Note: the PDK is modified. The flow below ran on ASAP7 with modified .lib files, in which the cells' delays, pin capacitances and power were randomly rescaled. The results are therefore not those of the original ASAP7. The other PDK files (.lef, .gds, wire RC) are unchanged.

$ cat config.mk
export PLATFORM = asap7
export DESIGN_NAME = uart_tx
export DESIGN_NICKNAME = d
export VERILOG_FILES = /design/src/rtl/uart_tx.sv
export SDC_FILE = /design/constraint.sdc
export NUM_CORES = 1
export LEC_CHECK = 0
export ABC_AREA = 1
export ABC_CLOCK_PERIOD_IN_PS = 540
export BUFFER_PORTS_ARGS = -buffer_cell BUFx2_ASAP7_75t_R
export CELL_PAD_IN_SITES_DETAIL_PLACEMENT = 1
export CELL_PAD_IN_SITES_GLOBAL_PLACEMENT = 2
export CORE_ASPECT_RATIO = 0.6
export CORE_MARGIN = 1.2
export CORE_UTILIZATION = 40
export CORNER = TC
export DETAILED_ROUTE_END_ITERATION = 16
export PLACE_DENSITY_LB_ADDON = 0.3
export REMOVE_ABC_BUFFERS = 1
export SLEW_MARGIN = 20
export SYNTH_ARGS = -nofsm -noshare
export SYNTH_HDL_FRONTEND = slang
export SYNTH_SLANG_ARGS = --single-unit
export TC_NLDM_LIB_FILES = /design/modified/asap7sc7p5t_AO_RVT_TT_nldm_211120.lib /design/modified/asap7sc7p5t_INVBUF_RVT_TT_nldm_220122.lib /design/modified/asap7sc7p5t_OA_RVT_TT_nldm_211120.lib /design/modified/asap7sc7p5t_SIMPLE_RVT_TT_nldm_211120.lib /design/modified/asap7sc7p5t_SEQ_RVT_TT_nldm_220123.lib
$ cat constraint.sdc
# times in ps, capacitances in fF
create_clock -name clock -period 540 [get_ports clock]
set_input_delay 81 -clock clock [delete_from_list [all_inputs] [get_ports clock]]
set_output_delay 81 -clock clock [all_outputs]
set_load 2 [all_outputs]
$ cat src/rtl/uart_tx.sv
// Byte-wide 8N1 UART transmitter with valid/ready input and a fixed clocks-per-bit divider.
// Define UART_TX_PARITY_EN to insert an even-parity bit between data bit 7 and the stop bit.
module uart_tx #(
    parameter int CLKS_PER_BIT = 434
) (
    input  logic       clock,
    input  logic       rst,
    input  logic [7:0] tx_data,
    input  logic       tx_valid,
    output logic       tx_ready,
    output logic       tx,
    output logic       tx_busy
);

    localparam int CNT_W = (CLKS_PER_BIT > 1) ? $clog2(CLKS_PER_BIT) : 1;
    localparam logic [CNT_W-1:0] CNT_MAX = CNT_W'(CLKS_PER_BIT - 1);

    localparam logic [2:0] IDLE   = 3'd0;
    localparam logic [2:0] START  = 3'd1;
    localparam logic [2:0] DATA   = 3'd2;
`ifdef UART_TX_PARITY_EN
    localparam logic [2:0] PARITY = 3'd3;
`endif
    localparam logic [2:0] STOP   = 3'd4;

    logic [2:0]       state;
    logic [CNT_W-1:0] bit_cnt;
    logic [2:0]       bit_idx;
    logic [7:0]       shift;
    logic             bit_done;
`ifdef UART_TX_PARITY_EN
    logic             parity_bit;
`endif

    assign bit_done = (bit_cnt == CNT_MAX);

    // NOTE: tx_ready is combinational so it drops in the same cycle rst is raised,
    // letting no handshake complete on a reset edge.
    assign tx_ready = (state == IDLE) && !rst;
    assign tx_busy  = (state != IDLE);

    // NOTE: all state below uses non-blocking assignments so every branch sees the
    // pre-edge values of shift/bit_idx/bit_cnt regardless of statement order.
    always_ff @(posedge clock) begin
        if (rst) begin
            state      <= IDLE;
            tx         <= 1'b1;
            bit_cnt    <= '0;
            bit_idx    <= '0;
            shift      <= '0;
`ifdef UART_TX_PARITY_EN
            parity_bit <= 1'b0;
`endif
        end else begin
            case (state)
                IDLE: begin
                    tx      <= 1'b1;
                    bit_cnt <= '0;
                    if (tx_valid) begin
                        shift      <= tx_data;
                        bit_idx    <= '0;
                        tx         <= 1'b0;
                        state      <= START;
`ifdef UART_TX_PARITY_EN
                        parity_bit <= ^tx_data;
`endif
                    end
                end

                START: begin
                    if (bit_done) begin
                        bit_cnt <= '0;
                        tx      <= shift[0];
                        state   <= DATA;
                    end else begin
                        bit_cnt <= bit_cnt + CNT_W'(1);
                    end
                end

                DATA: begin
                    if (bit_done) begin
                        bit_cnt <= '0;
                        shift   <= {1'b0, shift[7:1]};
                        bit_idx <= bit_idx + 3'd1;
                        if (bit_idx == 3'd7) begin
`ifdef UART_TX_PARITY_EN
                            tx    <= parity_bit;
                            state <= PARITY;
`else
                            tx    <= 1'b1;
                            state <= STOP;
`endif
                        end else begin
                            // Register the next bit now so the line changes exactly at the boundary.
                            tx <= shift[1];
                        end
                    end else begin
                        bit_cnt <= bit_cnt + CNT_W'(1);
                    end
                end

`ifdef UART_TX_PARITY_EN
                PARITY: begin
                    if (bit_done) begin
                        bit_cnt <= '0;
                        tx      <= 1'b1;
                        state   <= STOP;
                    end else begin
                        bit_cnt <= bit_cnt + CNT_W'(1);
                    end
                end
`endif

                STOP: begin
                    tx <= 1'b1;
                    if (bit_done) begin
                        bit_cnt <= '0;
                        state   <= IDLE;
                    end else begin
                        bit_cnt <= bit_cnt + CNT_W'(1);
                    end
                end

                default: begin
                    tx      <= 1'b1;
                    bit_cnt <= '0;
                    state   <= IDLE;
                end
            endcase
        end
    end

endmodule

$ cat asap7_excerpts/config.mk
# Excerpt of asap7/config.mk
# The design's config.mk overrides what is set with ?=.
export DONT_USE_CELLS          = *x1p*_ASAP7* *xp*_ASAP7*
export DONT_USE_CELLS          += SDF* ICG*
export PLACE_DENSITY ?= 0.60
export MIN_ROUTING_LAYER       ?= M2
export MIN_CLK_ROUTING_LAYER   ?= M4
export MAX_ROUTING_LAYER       ?= M7
$ cat asap7_excerpts/tech.lef
# Excerpt of asap7/lef/asap7_tech_1x_201209.lef
LAYER M1
  TYPE ROUTING ;
  DIRECTION VERTICAL ;
  PITCH 0.036 ;
  WIDTH 0.018 ;
END M1
LAYER M2
  TYPE ROUTING ;
  DIRECTION HORIZONTAL ;
  WIDTH 0.018 ;
  PITCH 0.045 0.036 ;
END M2
LAYER M3
  TYPE ROUTING ;
  DIRECTION VERTICAL ;
  PITCH 0.036 ;
  WIDTH 0.018 ;
END M3
LAYER M4
  TYPE ROUTING ;
  DIRECTION HORIZONTAL ;
  PITCH 0.048 ;
  WIDTH 0.024 ;
END M4
LAYER M5
  TYPE ROUTING ;
  DIRECTION VERTICAL ;
  PITCH 0.048 ;
  WIDTH 0.024 ;
END M5
LAYER M6
  TYPE ROUTING ;
  DIRECTION HORIZONTAL ;
  PITCH 0.064 ;
  WIDTH 0.032 ;
END M6
LAYER M7
  TYPE ROUTING ;
  DIRECTION VERTICAL ;
  PITCH 0.064 ;
  WIDTH 0.032 ;
  TYPE ROUTING ;
  DIRECTION VERTICAL ;
END M7
# Excerpt of asap7/lef/asap7sc7p5t_28_R_1x_220121a.lef
SITE asap7sc7p5t
  CLASS CORE ;
  SIZE 0.054 BY 0.270 ;
END asap7sc7p5t
$ cat asap7_excerpts/setRC.tcl
# Excerpt of asap7/setRC.tcl
# kohm/um and fF/um, for estimates until the routed wires are extracted.
set_layer_rc -layer M2 -resistance 4.62311E-02 -capacitance 1.84542E-01
set_layer_rc -layer M3 -resistance 3.63251E-02 -capacitance 1.53955E-01
set_layer_rc -layer M4 -resistance 2.03083E-02 -capacitance 1.89434E-01
set_layer_rc -layer M5 -resistance 1.93005E-02 -capacitance 1.71593E-01
set_layer_rc -layer M6 -resistance 1.18619E-02 -capacitance 1.76146E-01
set_layer_rc -layer M7 -resistance 1.25311E-02 -capacitance 1.47030E-01
set_wire_rc -signal -resistance 3.23151E-02 -capacitance 1.73323E-01
set_wire_rc -clock -resistance 5.13971E-02 -capacitance 1.44549E-01
$ cat asap7_excerpts/modified/cells.lib
/* Modified .lib (not the original ASAP7 values) */
/* Excerpt of the modified library that the flow read. Cells: for some kinds of gate, the type with
   the most instances after synthesis of the first run. Some cells of the worst setup path after
   layout of the first run are included. Delay tables are given for some arcs of that path, cut to
   the rows and columns near its slews and loads. The other tables are samples, cut to their first
   index points. Units and nominal conditions, the same in each file, are given once. Everything
   else is left out. */
/* /design/modified/asap7sc7p5t_AO_RVT_TT_nldm_211120.lib (modified) */
library (asap7sc7p5t_AO_RVT_TT_nldm_211120) {
  delay_model : table_lookup;
  capacitive_load_unit (1,ff);
  leakage_power_unit : "1pW";
  time_unit : "1ps";
  voltage_unit : "1V";
  nom_voltage : 0.7;
  lu_table_template (delay_template_7x7_x1) {
    variable_1 : input_net_transition;
    variable_2 : total_output_net_capacitance;
  }
  cell (AOI21x1_ASAP7_75t_R) {
    area : 0.11664;
    leakage_power () {
      value : 212.022;
    }
    pin (Y) {
      direction : output;
      function : "(!A1 * !B) + (!A2 * !B)";
      timing () {
        related_pin : "A1";
        timing_sense : negative_unate;
        timing_type : combinational;
        cell_rise (delay_template_7x7_x1) {
          index_1 ("5, 10, 20");
          index_2 ("0.36, 0.72, 1.44");
          values ( \
            "13.1584, 15.6192, 20.3475", \
            "15.1669, 17.6043, 22.361", \
            "18.1637, 21.0979, 26.3838" \
          );
        }
      }
    }
    pin (A1) {
      direction : input;
      capacitance : 1.06802;
    }
    pin (A2) {
      direction : input;
      capacitance : 0.924757;
    }
    pin (B) {
      direction : input;
      capacitance : 1.089;
    }
  }
}
/* /design/modified/asap7sc7p5t_INVBUF_RVT_TT_nldm_220122.lib (modified) */
library (asap7sc7p5t_INVBUF_RVT_TT_nldm_211120) {
  lu_table_template (delay_template_7x7_x1) {
    variable_1 : input_net_transition;
    variable_2 : total_output_net_capacitance;
  }
  power_lut_template (power_template_7x7_x1) {
    variable_1 : input_transition_time;
    variable_2 : total_output_net_capacitance;
  }
  cell (BUFx2_ASAP7_75t_R) {
    area : 0.0729;
    pin (Y) {
      direction : output;
      function : "A";
      timing () {
        related_pin : "A";
        timing_sense : positive_unate;
        timing_type : combinational;
        cell_fall (delay_template_7x7_x1) {
          index_1 ("20, 40");
          index_2 ("1.44, 2.88, 5.76");
          values ( \
            "27.6478, 31.1102, 37.138", \
            "35.1147, 38.7691, 44.8986" \
          );
        }
      }
    }
    pin (A) {
      direction : input;
      capacitance : 0.427423;
    }
  }
  cell (BUFx3_ASAP7_75t_R) {
    area : 0.08748;
    leakage_power () {
      value : 231.239;
    }
    pin (Y) {
      direction : output;
      function : "A";
    }
    pin (A) {
      direction : input;
      capacitance : 0.503672;
    }
  }
  cell (INVx1_ASAP7_75t_R) {
    area : 0.04374;
    leakage_power () {
      value : 77.7614;
    }
    pin (Y) {
      direction : output;
      function : "!A";
      internal_power () {
        related_pin : "A";
        rise_power (power_template_7x7_x1) {
          index_1 ("5, 10");
          index_2 ("0.72, 1.44, 2.88");
          values ( \
            "0.0972608, 0.0998056, 0.101525", \
            "0.0929896, 0.0953904, 0.0961256" \
          );
        }
      }
    }
    pin (A) {
      direction : input;
      capacitance : 0.638526;
    }
  }
  cell (INVx2_ASAP7_75t_R) {
    area : 0.05832;
    pin (Y) {
      direction : output;
      function : "!A";
      timing () {
        related_pin : "A";
        timing_sense : negative_unate;
        timing_type : combinational;
        cell_rise (delay_template_7x7_x1) {
          index_1 ("20, 40, 80");
          index_2 ("1.44, 2.88, 5.76");
          values ( \
            "15.1669, 20.3023, 28.4693", \
            "20.3704, 27.5144, 38.1013", \
            "27.4341, 37.3224, 52.1974" \
          );
        }
      }
    }
    pin (A) {
      direction : input;
      capacitance : 1.22859;
    }
  }
}
/* /design/modified/asap7sc7p5t_SIMPLE_RVT_TT_nldm_211120.lib (modified) */
library (asap7sc7p5t_SIMPLE_RVT_TT_nldm_211120) {
  lu_table_template (delay_template_7x7_x1) {
    variable_1 : input_net_transition;
    variable_2 : total_output_net_capacitance;
  }
  power_lut_template (power_template_7x7_x1) {
    variable_1 : input_transition_time;
    variable_2 : total_output_net_capacitance;
  }
  cell (AND2x2_ASAP7_75t_R) {
    area : 0.08748;
    leakage_power () {
      value : 158.773;
    }
    pin (Y) {
      direction : output;
      function : "(A * B)";
      timing () {
        related_pin : "A";
        timing_sense : positive_unate;
        timing_type : combinational;
        cell_rise (delay_template_7x7_x1) {
          index_1 ("5, 10");
          index_2 ("1.44, 2.88");
          values ( \
            "25.3119, 29.9793", \
            "26.8897, 31.5431" \
          );
        }
      }
    }
    pin (A) {
      direction : input;
      capacitance : 0.488159;
    }
    pin (B) {
      direction : input;
      capacitance : 0.531585;
    }
  }
  cell (NAND2x1_ASAP7_75t_R) {
    area : 0.08748;
    leakage_power () {
      value : 129.554;
    }
    pin (Y) {
      direction : output;
      function : "(!A) + (!B)";
    }
    pin (A) {
      direction : input;
      capacitance : 0.960478;
    }
    pin (B) {
      direction : input;
      capacitance : 0.960621;
    }
  }
  cell (NAND2x2_ASAP7_75t_R) {
    area : 0.1458;
    pin (Y) {
      direction : output;
      function : "(!A) + (!B)";
      timing () {
        related_pin : "B";
        timing_sense : negative_unate;
        timing_type : combinational;
        cell_rise (delay_template_7x7_x1) {
          index_1 ("80, 160, 320");
          index_2 ("2.88, 5.76, 11.52");
          values ( \
            "45.7287, 60.5461, 82.8841", \
            "62.9657, 83.2166, 114.589", \
            "87.5614, 115.622, 158.413" \
          );
        }
      }
    }
    pin (A) {
      direction : input;
      capacitance : 1.86439;
    }
    pin (B) {
      direction : input;
      capacitance : 1.97833;
    }
  }
  cell (NOR2x1_ASAP7_75t_R) {
    area : 0.08748;
    leakage_power () {
      value : 86.1659;
    }
    pin (Y) {
      direction : output;
      function : "(!A * !B)";
      timing () {
        related_pin : "B";
        timing_sense : negative_unate;
        timing_type : combinational;
        cell_fall (delay_template_7x7_x1) {
          index_1 ("20, 40, 80");
          index_2 ("0.72, 1.44, 2.88");
          values ( \
            "10.2802, 13.054, 17.483", \
            "13.4449, 17.2255, 23.0598", \
            "17.7658, 22.8452, 30.8919" \
          );
        }
      }
      internal_power () {
        related_pin : "B";
        rise_power (power_template_7x7_x1) {
          index_1 ("5, 10");
          index_2 ("0.72, 1.44");
          values ( \
            "0.2258, 0.230225", \
            "0.218641, 0.225451" \
          );
        }
      }
    }
    pin (A) {
      direction : input;
      capacitance : 0.981333;
    }
    pin (B) {
      direction : input;
      capacitance : 0.996836;
    }
  }
  cell (XOR2x2_ASAP7_75t_R) {
    area : 0.16038;
    leakage_power () {
      value : 210.58;
    }
    pin (Y) {
      direction : output;
      function : "(A * !B) + (!A * B)";
      timing () {
        related_pin : "A";
        timing_sense : positive_unate;
        timing_type : combinational;
        when : "!B";
        cell_rise (delay_template_7x7_x1) {
          index_1 ("5, 10, 20");
          index_2 ("1.44, 2.88");
          values ( \
            "23.7412, 27.7677", \
            "24.9845, 29.0082", \
            "27.2898, 31.2947" \
          );
        }
      }
    }
    pin (A) {
      direction : input;
      capacitance : 0.966879;
    }
    pin (B) {
      direction : input;
      capacitance : 1.02063;
    }
  }
}
/* /design/modified/asap7sc7p5t_SEQ_RVT_TT_nldm_220123.lib (modified) */
library (asap7sc7p5t_SEQ_RVT_TT_nldm_220123) {
  lu_table_template (delay_template_7x7) {
    variable_1 : input_net_transition;
    variable_2 : total_output_net_capacitance;
  }
  power_lut_template (passive_power_template_7x1) {
    variable_1 : input_transition_time;
  }
  cell (DFFHQNx1_ASAP7_75t_R) {
    area : 0.2916;
    leakage_power () {
      value : 245.819;
    }
    pin (QN) {
      direction : output;
      function : "IQN";
      timing () {
        related_pin : "CLK";
        timing_sense : non_unate;
        timing_type : rising_edge;
        cell_fall (delay_template_7x7) {
          index_1 ("40, 80");
          index_2 ("5.76, 11.52, 23.04");
          values ( \
            "126.302, 158.101, 216.857", \
            "138.235, 170.021, 228.776" \
          );
        }
      }
    }
    pin (CLK) {
      direction : input;
      capacitance : 0.408273;
      internal_power () {
        when : "(!D * !QN)";
        fall_power (passive_power_template_7x1) {
          index_1 ("5, 10, 20");
          values ( \
            "0.355779, 0.353651, 0.349994" \
          );
        }
      }
    }
    pin (D) {
      direction : input;
      capacitance : 0.480587;
    }
    ff (IQN,IQNN) {
      clocked_on : "CLK";
      next_state : "!D";
    }
  }
}
The following results are with the modified .lib, not the original.
After elaboration in Yosys (flattened, before gate mapping) --
Index checks and enable logic that the tools add are counted.
Cells by class: order comparisons 0, div/mod/pow operators 0, multiply operators 0, eq/ne operators 10, add/sub/neg operators 2, shift-type cells 0, multiplexer cells 17, reduce and logical (&&, ||, !) cells 10, bitwise logic cells 1
Operators by type and width (number):
- $mux 3 | 7
- $mux 8 | 2
- $pmux 8 s2 | 1
- $pmux 3 s4 | 1
- $ne 2x2->1 const B | 5
- $add 9x1->9 const B | 1
- $eq 9x9->1 const B | 1
- $eq 3x3->1 const B | 2
- $pmux 3 s2 | 1
- $reduce_or 3->1 | 2
- $reduce_and 5->1 | 1
- $mux 1 | 4
- $add 3x1->3 const B | 1
- $eq 3x1->1 const B | 1
- $eq 3x2->1 const B | 1
- $logic_not 3->1 | 1
- $pmux 1 s3 | 1
- $reduce_and 3->1 | 1
- $reduce_bool 3->1 | 1
- $reduce_and 2->1 | 1
- $reduce_bool 2->1 | 1
- $logic_and 1x1->1 | 1
- $logic_not 1->1 | 1
- $not 1->1 | 1
Storage, ports and cells: flip-flop bits (word level) 24, RAM bits 0, memories kept 0, latch bits 0, bits in read-only memories 0

Depth between registers and ports, before layout --
Gate-level depths: netlist of the first run.
word-level depth 4, gate-level depth with buffers 9

Worst setup path after synthesis of the first run --
No wires, ideal clock.
kind register to register, start point reg state[2], end point reg tx, data arrival time 302.5 ps, stages on the path, launching flop included 9, clock period less this slack 334.6 ps, library setup time 32.1 ps, setup slack 205.4 ps, required time 507.9 ps, cell sequence DFFHQNx1 > NAND2x2 > NOR2x2 > BUFx12f > NOR2x1 > NOR2x1 > NOR2x1 > INVx2 > NAND2x2
On the way: longest elaborated chain between the ends 3, elaborated cells on any way between the ends 7
RTL lines:
- from (decl) | RTL line 26 | logic [2:0] state;
- from (signal assigned) | RTL line 46 | state <= IDLE;
- from (signal assigned) | RTL line 63 | state <= START;
- from (signal assigned) | RTL line 74 | state <= DATA;
- $eq 3x1->1 or $eq 3x2->1 (tied branches) | RTL line 55 | case (state)
- $ne 2x2->1 (no source line)
- $reduce_and 2->1 (no source line)
- to (signal assigned) | RTL line 73 | tx <= shift[0];
- to (signal assigned) | RTL line 95 | tx <= shift[1];
- to (decl) | RTL line 11 | output logic tx,
Parallel ways exist; a longest one is shown, timed or not. A chain may end at the register's enable or synchronous reset.

Final worst setup path of the first run --
start point reg state[1], end point out tx_ready
On the way: longest elaborated chain between the ends 2
RTL lines:
- $logic_not 3->1 | RTL line 39 | assign tx_ready = (state == IDLE) && !rst;
- $logic_and 1x1->1 | RTL line 39
- to (decl) | RTL line 10 | output logic tx_ready,
Every way passes these cells.

Use of the excerpt's cells after synthesis of the first run --
Instances and area:
- NOR2x1 | number 62, area of all instances 5.424 um^2
- INVx1 | number 40, area of all instances 1.750 um^2
- DFFHQNx1 | number 24, area of all instances 6.998 um^2
- XOR2x2 | number 7, area of all instances 1.123 um^2
- NAND2x1 | number 5, area of all instances 0.437 um^2
- NAND2x2 | number 3, area of all instances 0.437 um^2
- AND2x2 | number 3, area of all instances 0.262 um^2
- BUFx3 | number 3, area of all instances 0.262 um^2
- BUFx2 | number 3, area of all instances 0.219 um^2
- INVx2 | number 3, area of all instances 0.175 um^2
- AOI21x1 | number 1, area of all instances 0.117 um^2
- types not in the excerpt (12) | number 63, area of all instances 9.929 um^2
- total | number 217, area of all instances 27.133 um^2

Cell delays on the worst setup path of the routed design of the first run --
Extracted parasitics: loads include the wires, and delays are computed at the effective capacitance, not at the whole load.
Launch: kind register to output, clock arrival at the launching flip-flop 54.1 ps
Arcs:
- DFFHQNx1 | pins CLK -> QN, edge in and out rise -> fall, input wire delay 0.0 ps, input transition 42.6 ps, load capacitance 8.66 fF, arc delay 142.3 ps
- NAND2x2 | pins B -> Y, edge in and out fall -> rise, input wire delay 1.6 ps, input transition 116.1 ps, load capacitance 3.27 fF, arc delay 55.8 ps
- NOR2x1 | pins B -> Y, edge in and out rise -> fall, input wire delay 0.2 ps, input transition 61.3 ps, load capacitance 2.61 fF, arc delay 25.8 ps
- INVx2 | pins A -> Y, edge in and out fall -> rise, input wire delay 0.2 ps, input transition 29.8 ps, load capacitance 3.10 fF, arc delay 24.5 ps
- NOR2x1 | pins B -> Y, edge in and out rise -> fall, input wire delay 0.2 ps, input transition 28.7 ps, load capacitance 0.60 fF, arc delay 11.1 ps
- BUFx2 | pins A -> Y, edge in and out fall -> fall, input wire delay 0.1 ps, input transition 26.4 ps, load capacitance 2.20 fF, arc delay 31.8 ps
End of the path: data arrival time 347.9 ps, required time 459.0 ps, setup slack 111.1 ps

The following results are with the modified .lib, not the original.
==> results of run 1 <==
==> state kept, by name (all words and copies together) (netlist names) <==
signal,count
bit_idx,3
bit_cnt,9
tx,1
state,3
shift,8
==> cells in the final DEF (no fill, tap or decap), drive strengths merged <==
master and count:
NOR2 73, NAND3 2, AO21 1, XNOR2 2, AOI21 1, BUF 16
DFFHQN 24, AND2 3, XOR2 7, NAND2 8, INV 46, NOR3 40
==> path summary, 6_finish.rpt <==
path,startpoint,to,slack [ps],depth (start not counted)
setup reg to reg,state[2]$_SDFFE_PP0P_,shift[5]$_SDFFE_PP0P_,136,5
hold reg to reg,shift[0]$_SDFFE_PP0P_,shift[0]$_SDFFE_PP0P_,94,3
hold / removal,tx_data[7],shift[7]$_SDFFE_PP0P_,62,4
setup / recovery,state[1]$_SDFFE_PP0P_,tx_ready,111,5
==> where the power goes <==
group | switching [W] | internal (W)
Combinational | 0.0000985 | 0.0000470
Sequential | 0.0000139 | 0.0000473
Clock | 0.0000143 | 0.00000623
Total | 0.000127 | 0.000101
==> cell usage after synthesis (2+ instances only) <==
| cell | count | area [um^2] |
|---|---|---|
| NOR2x1 | 62 | 5.42 |
| INVx1 | 40 | 1.75 |
| NOR3x1 | 39 | 6.25 |
| DFFHQNx1 | 24 | 7.00 |
| NOR2x2 | 11 | 1.60 |
| XOR2x2 | 7 | 1.12 |
| NAND2x1 | 5 | 0.437 |
| AND2x2 | 3 | 0.262 |
| BUFx2 | 3 | 0.219 |
| BUFx3 | 3 | 0.262 |
| INVx2 | 3 | 0.175 |
| NAND2x2 | 3 | 0.437 |
| BUFx6f | 2 | 0.292 |
| NAND3x1 | 2 | 0.321 |
| XNOR2x2 | 2 | 0.321 |
==> worst max-delay path: cells and delay by family (launching register included) <==
family,cells,cell delay (ps)
flops,1,142
simple gates,3,93
buf+inv,2,56
==> cells by family (layout without fill, tap and decap cells) <==
group | count (synthesis) | in the layout
AND/OR/NAND/NOR | 126 | 126
AO/OA/AOI/OAI | 2 | 2
buffers and inverters | 56 | 62
XOR/XNOR | 9 | 9
flip-flops | 24 | 24
==> layer usage <==
layer  track usage, %  part of all wire [%]  up-vias  wire length, um
M7                  0                     0        -                0
M6                  0                     0        0                0
M5               1.21                   2.7        0               11
M4               1.52                   4.9       11               20
M3               7.16                    35       28              143
M2               13.8                    57      808              233
M1                  -                     -      650                -
==> final cells by class <==
type / count / area, um^2 / area share [%]
clock buffer: 3 / 0.219 / 0.769
inverter: 46 / 2.23 / 7.85
multi-input combinational: 137 / 16.7 / 58.7
sequential: 24 / 7.00 / 24.6
tap: 46 / 1.34 / 4.72
timing repair buffer: 13 / 0.948 / 3.33
==> through the flow <==
step | total power, W | instances
3_3_place_gp | 0.000210 | 266
3_5_place_dp | 0.000210 | 266
2_1_floorplan | 0.000191 | 207
5_1_grt | 0.000241 | 269
4_1_cts | 0.000230 | 269
6_report | 0.000227 | 269
==> reports/summary.txt, run 1 <==
Outcome - finished, final reports clean
Max-Slew Margin vs Limit - 53.0%
Most used cell, CP - NOR2x1
CTS tree - built
Seq cells post-synth - 24
Worst path slowest cell - DFFHQNx1
Max-slew violations - 0
First DRT Iteration DRCs - 29
Pre-CTS WS - 142 ps
Total setup buffers inserted after CTS - 0
Simple-Gate Fraction of Synth Area - 55.4%
Main combinational cell family by area after synthesis - simple AND/OR/NAND/NOR gates
Drt pass-1 iters - 3
Hold Buf Count CTS - 0
Global-route usage over all layers - 4.80%
Clock Tree Root - BUFx2
Worst slew pin tran - 150 ps
Area growth, synth to finish - 4.78%
DR DRC count - 0
Hold WS - 62.1 ps
Final clock skew - 4.15 ps
XOR/XNOR share of the synthesized area - 5.32%
Starting density of the core - 41.3%
Max Cap Viol - 0
Final setup vio count - 0
CTS clk-pin slew, worst paths - 43 ps
Synth Instances - 217
Crit path cell chain - NAND2x2, NOR2x1, INVx2, NOR2x1, BUFx2
Total routed wirelength - 408 um
Adder-cell share of the synthesized area - 0%
Maximum number of pins on one net before global-route repair - 18
Final core occ - 43.3%
Ys Warns - 1
Setup tns final - 0 ps
Post-layout min period - 429 ps
CTS H-tree depth - 1
Synth Cell Area - 27.1 um^2
Antenna cells - 0
Layout fillers - 438
Ports - 14
Register area share after synthesis - 25.8%
CP max stage delay - 142 ps
Pwr/cell area - 8000 mW/mm^2
Finished Cell Area - 28.4 um^2
Die height - 8.78 um
Die area - 114 um^2
Most common flop cell mapped by yosys - DFFHQNx1
Routed wire length per instance - 1.52 um
NumNets Final - 236
Routed vias - 1497
Row count - 23
Die Span X - 13.0 um
Ys async rst share - 0%
Number of port buffers - 13
Compound-cell area share of the yosys netlist - 0.806%
DRT antenna net count - 0
Worst-Skew Late Latency - 55 ps
Vias in the first global route - 1484
Startpoint type of the worst setup path - flop
DR vias/cell - 5.57
# clock sinks - 24
Final worst-path cycle share - 79.4%
GP Congestion - 0.511
Share of cells above drive strength 1 - 22.4%
P_leak - 21.7 nW
Final hold viol count - 0
Gr ovfl total - 0
First-pass GRT wire length - 706 um
Worst Setup End Kind - output port
Yosys cell types - 23
Highest net fanout along the worst path - 6
Clk buf depth - 2
Hpwl dp - 312 um
Kind of critical path - flop to output port
Final setup margin - 111 ps
Dpl cell area - 28.2 um^2
RSZ-0062 raised after global routing - false
Post-CTS Resized - 0
Critical Path RT - 459 ps
Hold Path Class - input port to flop
Crit path DAT - 348 ps
Max VDD drop - 2830 uV
Mean Syn Cell Area - 0.125 um^2
CORE AREA - 65.7 um^2
Cts bufs inserted - 3
Max Freq - 2.33 GHz
Power figures use the tool's default switching activity.
==> run 2: changes to the inputs <==
ABC_CLOCK_PERIOD_IN_PS = 435   (was 540)
clock period = 435 ps   (was 540 ps; I/O delays follow)
The following results are with the modified .lib, not the original.
==> reports/summary.txt, run 2 (same netlist as run 1, synthesis figures left out) <==
Highest net fanout along the worst path - 6 (unchanged)
Most used cell, CP - NOR2x1
Worst Setup SP - state[1]$_SDFFE_PP0P_
Hold WS - 40.9 ps (-21.2 ps)
Clock power frac - 9.7% (+0.7 points)
CTS clk-pin slew, worst paths - 48 ps (+6 ps)
Cts bufs inserted - 3 (unchanged)
Worst Setup End Kind - output port
Setup tns final - 0 ps (unchanged)
Clock Tree Root - BUFx2
Post-layout min period - 407 ps
Setup crit end - tx_ready
Outcome - finished, final reports clean
Global-route usage over all layers - 4.77% (-0.026 points)
GRT M4 Usage - 1.41% (-0.11 points)
Reg2Reg Setup Slack - 74 ps (-63 ps)
Die area - 114 um^2 (unchanged)
Row count - 23 (unchanged)
Dpl cells - 269 (+1.1%)
M3 Usage GRT - 7.29% (+0.14 points)
Register Area - 7.01 um^2 (+0.21%)
Die Span X - 13.0 um (unchanged)
Routed wire length per instance - 1.52 um (+0.23%)
Total routed wirelength - 415 um (+1.7%)
CP max stage delay - 142 ps (about the same)
Most frequent cells in the layout - NOR2x1 (62), INVx1 (40), NOR3x1 (39), DFFHQNx1 (23), BUFx2 (16)
Routed vias - 1477 (-1.3%)
Antenna cells - 0 (unchanged)
Crit path cell chain - NAND2x2, NOR2x1, INVx2, NOR2x1, BUFx2
Final setup vio count - 0 (unchanged)
# clock sinks - 24 (unchanged)
Area growth, synth to finish - 6.07%
GP Congestion - 0.538 (+5.3%)
Max-Slew Margin vs Limit - 59.5% (+6.5 points)
Max VDD drop - 3350 uV (+18%)
Kind of critical path - flop to output port
Ports - 14 (unchanged)
Drt pass-1 iters - 2 (-1)
Reg2Reg Launch Point - state[0]$_SDFFE_PP0P_
Number of port buffers - 13 (unchanged)
Finished Layout Cells - 273 (+1.5%)
R2r worst-path depth - 7 (+2)
FF-to-FF End - bit_idx[2]$_SDFFE_PP0P_
Pint - 0.000129 W (+28%)
Biggest regs - bit_cnt x9, shift x8
Global-route M2 utilization - 13.5% (-0.23 points)
Max Cap Viol - 0 (unchanged)
RSZ-0062 raised after global routing - false
Combinational share of power - 64.1% (about the same)
Vias in the first global route - 1410 (-5.0%)
P_leak - 22.3 nW (+2.9%)
Hpwl dp - 331 um (+5.8%)
Worst-Skew Late Latency - 57 ps (+2 ps)
Final worst-path cycle share - 93.6%
CTS tree - built
Share of cells above drive strength 1 - 24.2% (+1.8 points)
Starting density of the core - 41.3% (unchanged)
DR vias/cell - 5.41 (-2.8%)
Hold Path Class - input port to flop
NumNets Final - 239 (+1.3%)
Pre-CTS WS - 78.5 ps (-63.7 ps)
Gr busiest metal - M2
Hold Buf Count CTS - 0 (unchanged)
Max Freq - 2.46 GHz
Largest reg by FF count - bit_cnt
Critical Path RT - 370 ps (-89 ps)
Max reg flops - 9 (unchanged)
Switching Fraction - 55.4% (-0.33 points)
DRT antenna net count - 0 (unchanged)
CORE AREA - 65.7 um^2 (unchanged)
Final core occ - 43.8% (+0.53 points)
DR DRC count - 0 (unchanged)
Layout fillers - 439 (+0.23%)
Switch Pwr - 0.000160 W (+26%)
Commonest non-fill, non-tap cell in the layout - NOR2x1
Die height - 8.78 um (unchanged)
Final setup margin - 28.0 ps (-83.2 ps)
First DRT Iteration DRCs - 15 (-48%)
Reg power frac - 26.2% (-0.7 points)
Gr ovfl total - 0 (unchanged)
Footprint of the multi-input gates - 16.7 um^2 (unchanged)
Maximum number of pins on one net before global-route repair - 18 (unchanged)
Clk buf depth - 2 (unchanged)
Startpoint type of the worst setup path - flop
Worst slew pin tran - 130 ps (-20.8 ps)
Final hold viol count - 0 (unchanged)
CTS H-tree depth - 1 (unchanged)
Crit path DAT - 342 ps (-6 ps)
Final clock skew - 5.77 ps (+1.62 ps)
Max-slew violations - 0 (unchanged)
First-pass GRT wire length - 681 um (-3.5%)
Pwr/cell area - 10000 mW/mm^2 (+25%)
Worst path slowest cell - DFFHQNx2
-- run 2: per-stage QoR --
step / total power [W] / instance area [um^2]
final: 0.000289 / 28.8
after global routing: 0.000306 / 28.8
after CTS: 0.000293 / 28.8
after detailed placement: 0.000264 / 28.5
after global placement: 0.000264 / 28.5
after floorplan: 0.000237 / 25.9
-- run 2: worst max-delay path: cells and delay by family, from the launching register on --
kind / cells / cell delay (ps)
buffers and inverters: 2 / 56
flip-flops: 1 / 141
AND/OR/NAND/NOR: 3 / 85
-- run 2: worst min path at each step --
stage | from | end | slack, ps | cells past startpoint
detailed placement | shift[0]$_SDFFE_PP0P_ | shift[0]$_SDFFE_PP0P_ | 95 | 3
global placement | shift[0]$_SDFFE_PP0P_ | shift[0]$_SDFFE_PP0P_ | 94 | 3
finish | tx_data[7] | shift[7]$_SDFFE_PP0P_ | 41 | 4
floorplan | rst | bit_idx[1]$_SDFFE_PP0P_ | 56 | 1
global route | tx_data[7] | shift[7]$_SDFFE_PP0P_ | 38 | 4
CTS | tx_data[7] | shift[7]$_SDFFE_PP0P_ | 38 | 4
-- run 2: cell type report --
type / count / area share, %
Inverter: 46 / 7.75
Clock buffer: 3 / 0.760
Tap cell: 46 / 4.66
Clock inverter: 1 / 0.253
Timing Repair Buffer: 16 / 4.20
Sequential cell: 24 / 24.4
Multi-Input combinational cell: 137 / 58.0
-- run 2: layer usage --
metal  wire length [um]  part of all wire (%)
M7                    0                     0
M6                    0                     0
M5                   11                   2.7
M4                   15                   3.6
M3                  149                    36
M2                  238                    57
-- run 2: power by group through the flow --
stage          clock network (W)  logic [W]  registers, W
3_5_place_dp                   0   0.000186     0.0000777
4_1_cts                0.0000298   0.000187     0.0000759
6_report               0.0000280   0.000185     0.0000758
3_3_place_gp                   0   0.000186     0.0000781
5_1_grt                0.0000309   0.000197     0.0000774
2_1_floorplan                  0   0.000160     0.0000766
-- run 2: timing repair --
item	in CTS	in global routing
hold endpoints to repair	0	0
gates resized for setup	0	1
endpoints found under the setup margin	0	1
setup buffers	0	0
==> run 3: changes to the inputs <==
CORE_ASPECT_RATIO = 0.7   (was 0.6)
The following results are with the modified .lib, not the original.
==> reports/summary.txt, run 3 (same netlist as run 1, synthesis figures left out) <==
Row count - 24 (+4.3%)
Commonest non-fill, non-tap cell in the layout - NOR2x1
RSZ-0062 raised after global routing - false
Finished Cell Area - 28.8 um^2 (+0.20%)
Most frequent cells in the layout - NOR2x1 (62), INVx1 (40), NOR3x1 (39), DFFHQNx1 (23), BUFx2 (16)
GP Congestion - 0.537 (-0.11%)
Max-slew violations - 0 (unchanged)
Hold Path Cell Cnt - 4 (unchanged)
Gr busiest metal - M2
First-pass GRT wire length - 687 um (+0.88%)
Clk buf depth - 2 (unchanged)
Starting density of the core - 42.8% (+1.6 points)
Share of cells above drive strength 1 - 24.2% (unchanged)
Hold Buf Count CTS - 0 (unchanged)
Drt pass-1 iters - 2 (unchanged)
R2r worst-path depth - 7 (unchanged)
Die Span X - 12.2 um (-6.0%)
Die height - 9.29 um (+5.8%)
Worst Setup End Kind - output port
Die area - 114 um^2 (-0.57%)
Dpl cell area - 28.5 um^2 (+0.21%)
Biggest regs - bit_cnt x9, shift x8
CTS tree - built
Cts bufs inserted - 3 (unchanged)
DR vias/cell - 5.42 (+0.15%)
NumNets Final - 239 (unchanged)
Max Freq - 2.46 GHz (+0.14%)
Area growth, synth to finish - 6.29%
Routed wire length per instance - 1.46 um (-4.1%)
Clock Tree Root - BUFx2
Max-Slew Margin vs Limit - 59.2% (-0.31 points)
Kind of critical path - flop to output port
Highest net fanout along the worst path - 6 (unchanged)
Antenna cells - 0 (unchanged)
Hold path start - tx_data[7]
Reg2Reg Launch Point - state[0]$_SDFFE_PP0P_
Routed vias - 1490 (+0.88%)
DRT antenna net count - 0 (unchanged)
Outcome - finished, final reports clean
Vias in the first global route - 1468 (+4.1%)
Ports - 14 (unchanged)
Layout fillers - 423 (-3.6%)
Hold EP - shift[7]$_SDFFE_PP0P_
Global-route usage over all layers - 4.71% (-0.069 points)
Critical Path RT - 370 ps (about the same)
CTS H-tree depth - 1 (unchanged)
Global-route M2 utilization - 13.1% (-0.43 points)
Hold WS - 41.5 ps (+0.513 ps)
Final worst-path cycle share - 93.4% (-0.13 points)
Post-layout min period - 406 ps (-0.572 ps)
Largest reg by FF count - bit_cnt
First DRT Iteration DRCs - 25 (+10)
Number of port buffers - 13 (unchanged)
FF-to-FF End - bit_idx[1]$_SDFFE_PP0P_
Max Cap Viol - 0 (unchanged)
Max VDD drop - 2060 uV (-39%)
GRT M4 Usage - 1.67% (+0.26 points)
Max reg flops - 9 (unchanged)
P_leak - 22.3 nW (unchanged)
Final clock skew - 6.11 ps (+0.336 ps)
Worst slew pin tran - 131 ps (+0.982 ps)
Final core occ - 45.5% (+1.7 points)
CTS clk-pin slew, worst paths - 50 ps (+2 ps)
Total setup buffers inserted after CTS - 0 (unchanged)
Reg2Reg Setup Slack - 71 ps (-3 ps)
Final setup vio count - 0 (unchanged)
Hold Path Class - input port to flop
M3 Usage GRT - 7.24% (-0.053 points)
Worst-Skew Late Latency - 59 ps (about the same)
DR DRC count - 0 (unchanged)
Crit path DAT - 341 ps (about the same)
Total routed wirelength - 401 um (-3.4%)
# clock sinks - 24 (unchanged)
CORE AREA - 63.3 um^2 (-3.6%)
Gr ovfl total - 0 (unchanged)
Startpoint type of the worst setup path - flop
Pwr/cell area - 10000 mW/mm^2 (-0.34%)
Hpwl dp - 310 um (-6.1%)
Maximum number of pins on one net before global-route repair - 18 (unchanged)
Final hold viol count - 0 (unchanged)
Setup tns final - 0 ps (unchanged)
==> run 3: cell counts in the layout (fill, tap and decap cells not counted) <==
Identical to the previous run, type by type.
==> run 3: final cells by class <==
cell class | instances | area [um^2] | share of cell area [%]
multi-input cells | 137 | 16.7 | 57.9
flip-flops and latches | 24 | 7.01 | 24.3
inverters | 46 | 2.23 | 7.74
well taps | 48 | 1.40 | 4.85
repair buffers | 16 | 1.21 | 4.20
clock buffers | 3 | 0.219 | 0.758
clock inverters | 1 | 0.0729 | 0.253
==> run 3: worst max-delay path by stage <==
stage / start / end / depth (start not counted)
floorplan: state[2]$_SDFFE_PP0P_ / shift[0]$_SDFFE_PP0P_ / 5
global placement: state[1]$_SDFFE_PP0P_ / bit_cnt[3]$_SDFF_PP0_ / 8
detailed placement: state[0]$_SDFFE_PP0P_ / bit_idx[1]$_SDFFE_PP0P_ / 7
CTS: state[1]$_SDFFE_PP0P_ / tx_ready / 5
global route: state[1]$_SDFFE_PP0P_ / tx_ready / 5
finish: state[1]$_SDFFE_PP0P_ / tx_ready / 5
==> run 3: stage by stage <==
step | setup slack [ps] | std cells | power (W)
floorplan | 73.3 | 207 | 0.000237
global placement | 80.9 | 271 | 0.000263
detailed placement | 75.0 | 271 | 0.000263
CTS | 10.2 | 275 | 0.000292
global route | 7.71 | 275 | 0.000306
finish | 28.6 | 275 | 0.000288
==> run 3: repair_timing <==
action                                  in CTS  in global routing
hold endpoints to repair                     0                  0
resized for setup                            0                  1
endpoints found under the setup margin       0                  1
==> run 3: layer usage <==
| metal | vias up | wire, um |
|---|---|---|
| M5 | 0 | 7 |
| M7 | - | 0 |
| M2 | 785 | 225 |
| M1 | 657 | - |
| M3 | 36 | 151 |
| M4 | 12 | 17 |
| M6 | 0 | 0 |
==> run 3: critical path, cell delays in order (launching register included) <==
cell and delay, ps:
DFFHQNx2 142, NAND2x2 48, NOR2x1 25, INVx2 24, NOR2x1 11, BUFx2 32
==> run 3: power breakdown <==
part	switching, W	total (W)	internal [W]
logic	0.000123	0.000185	0.0000614
registers	0.0000163	0.0000751	0.0000588
clock network	0.0000202	0.0000287	0.00000849
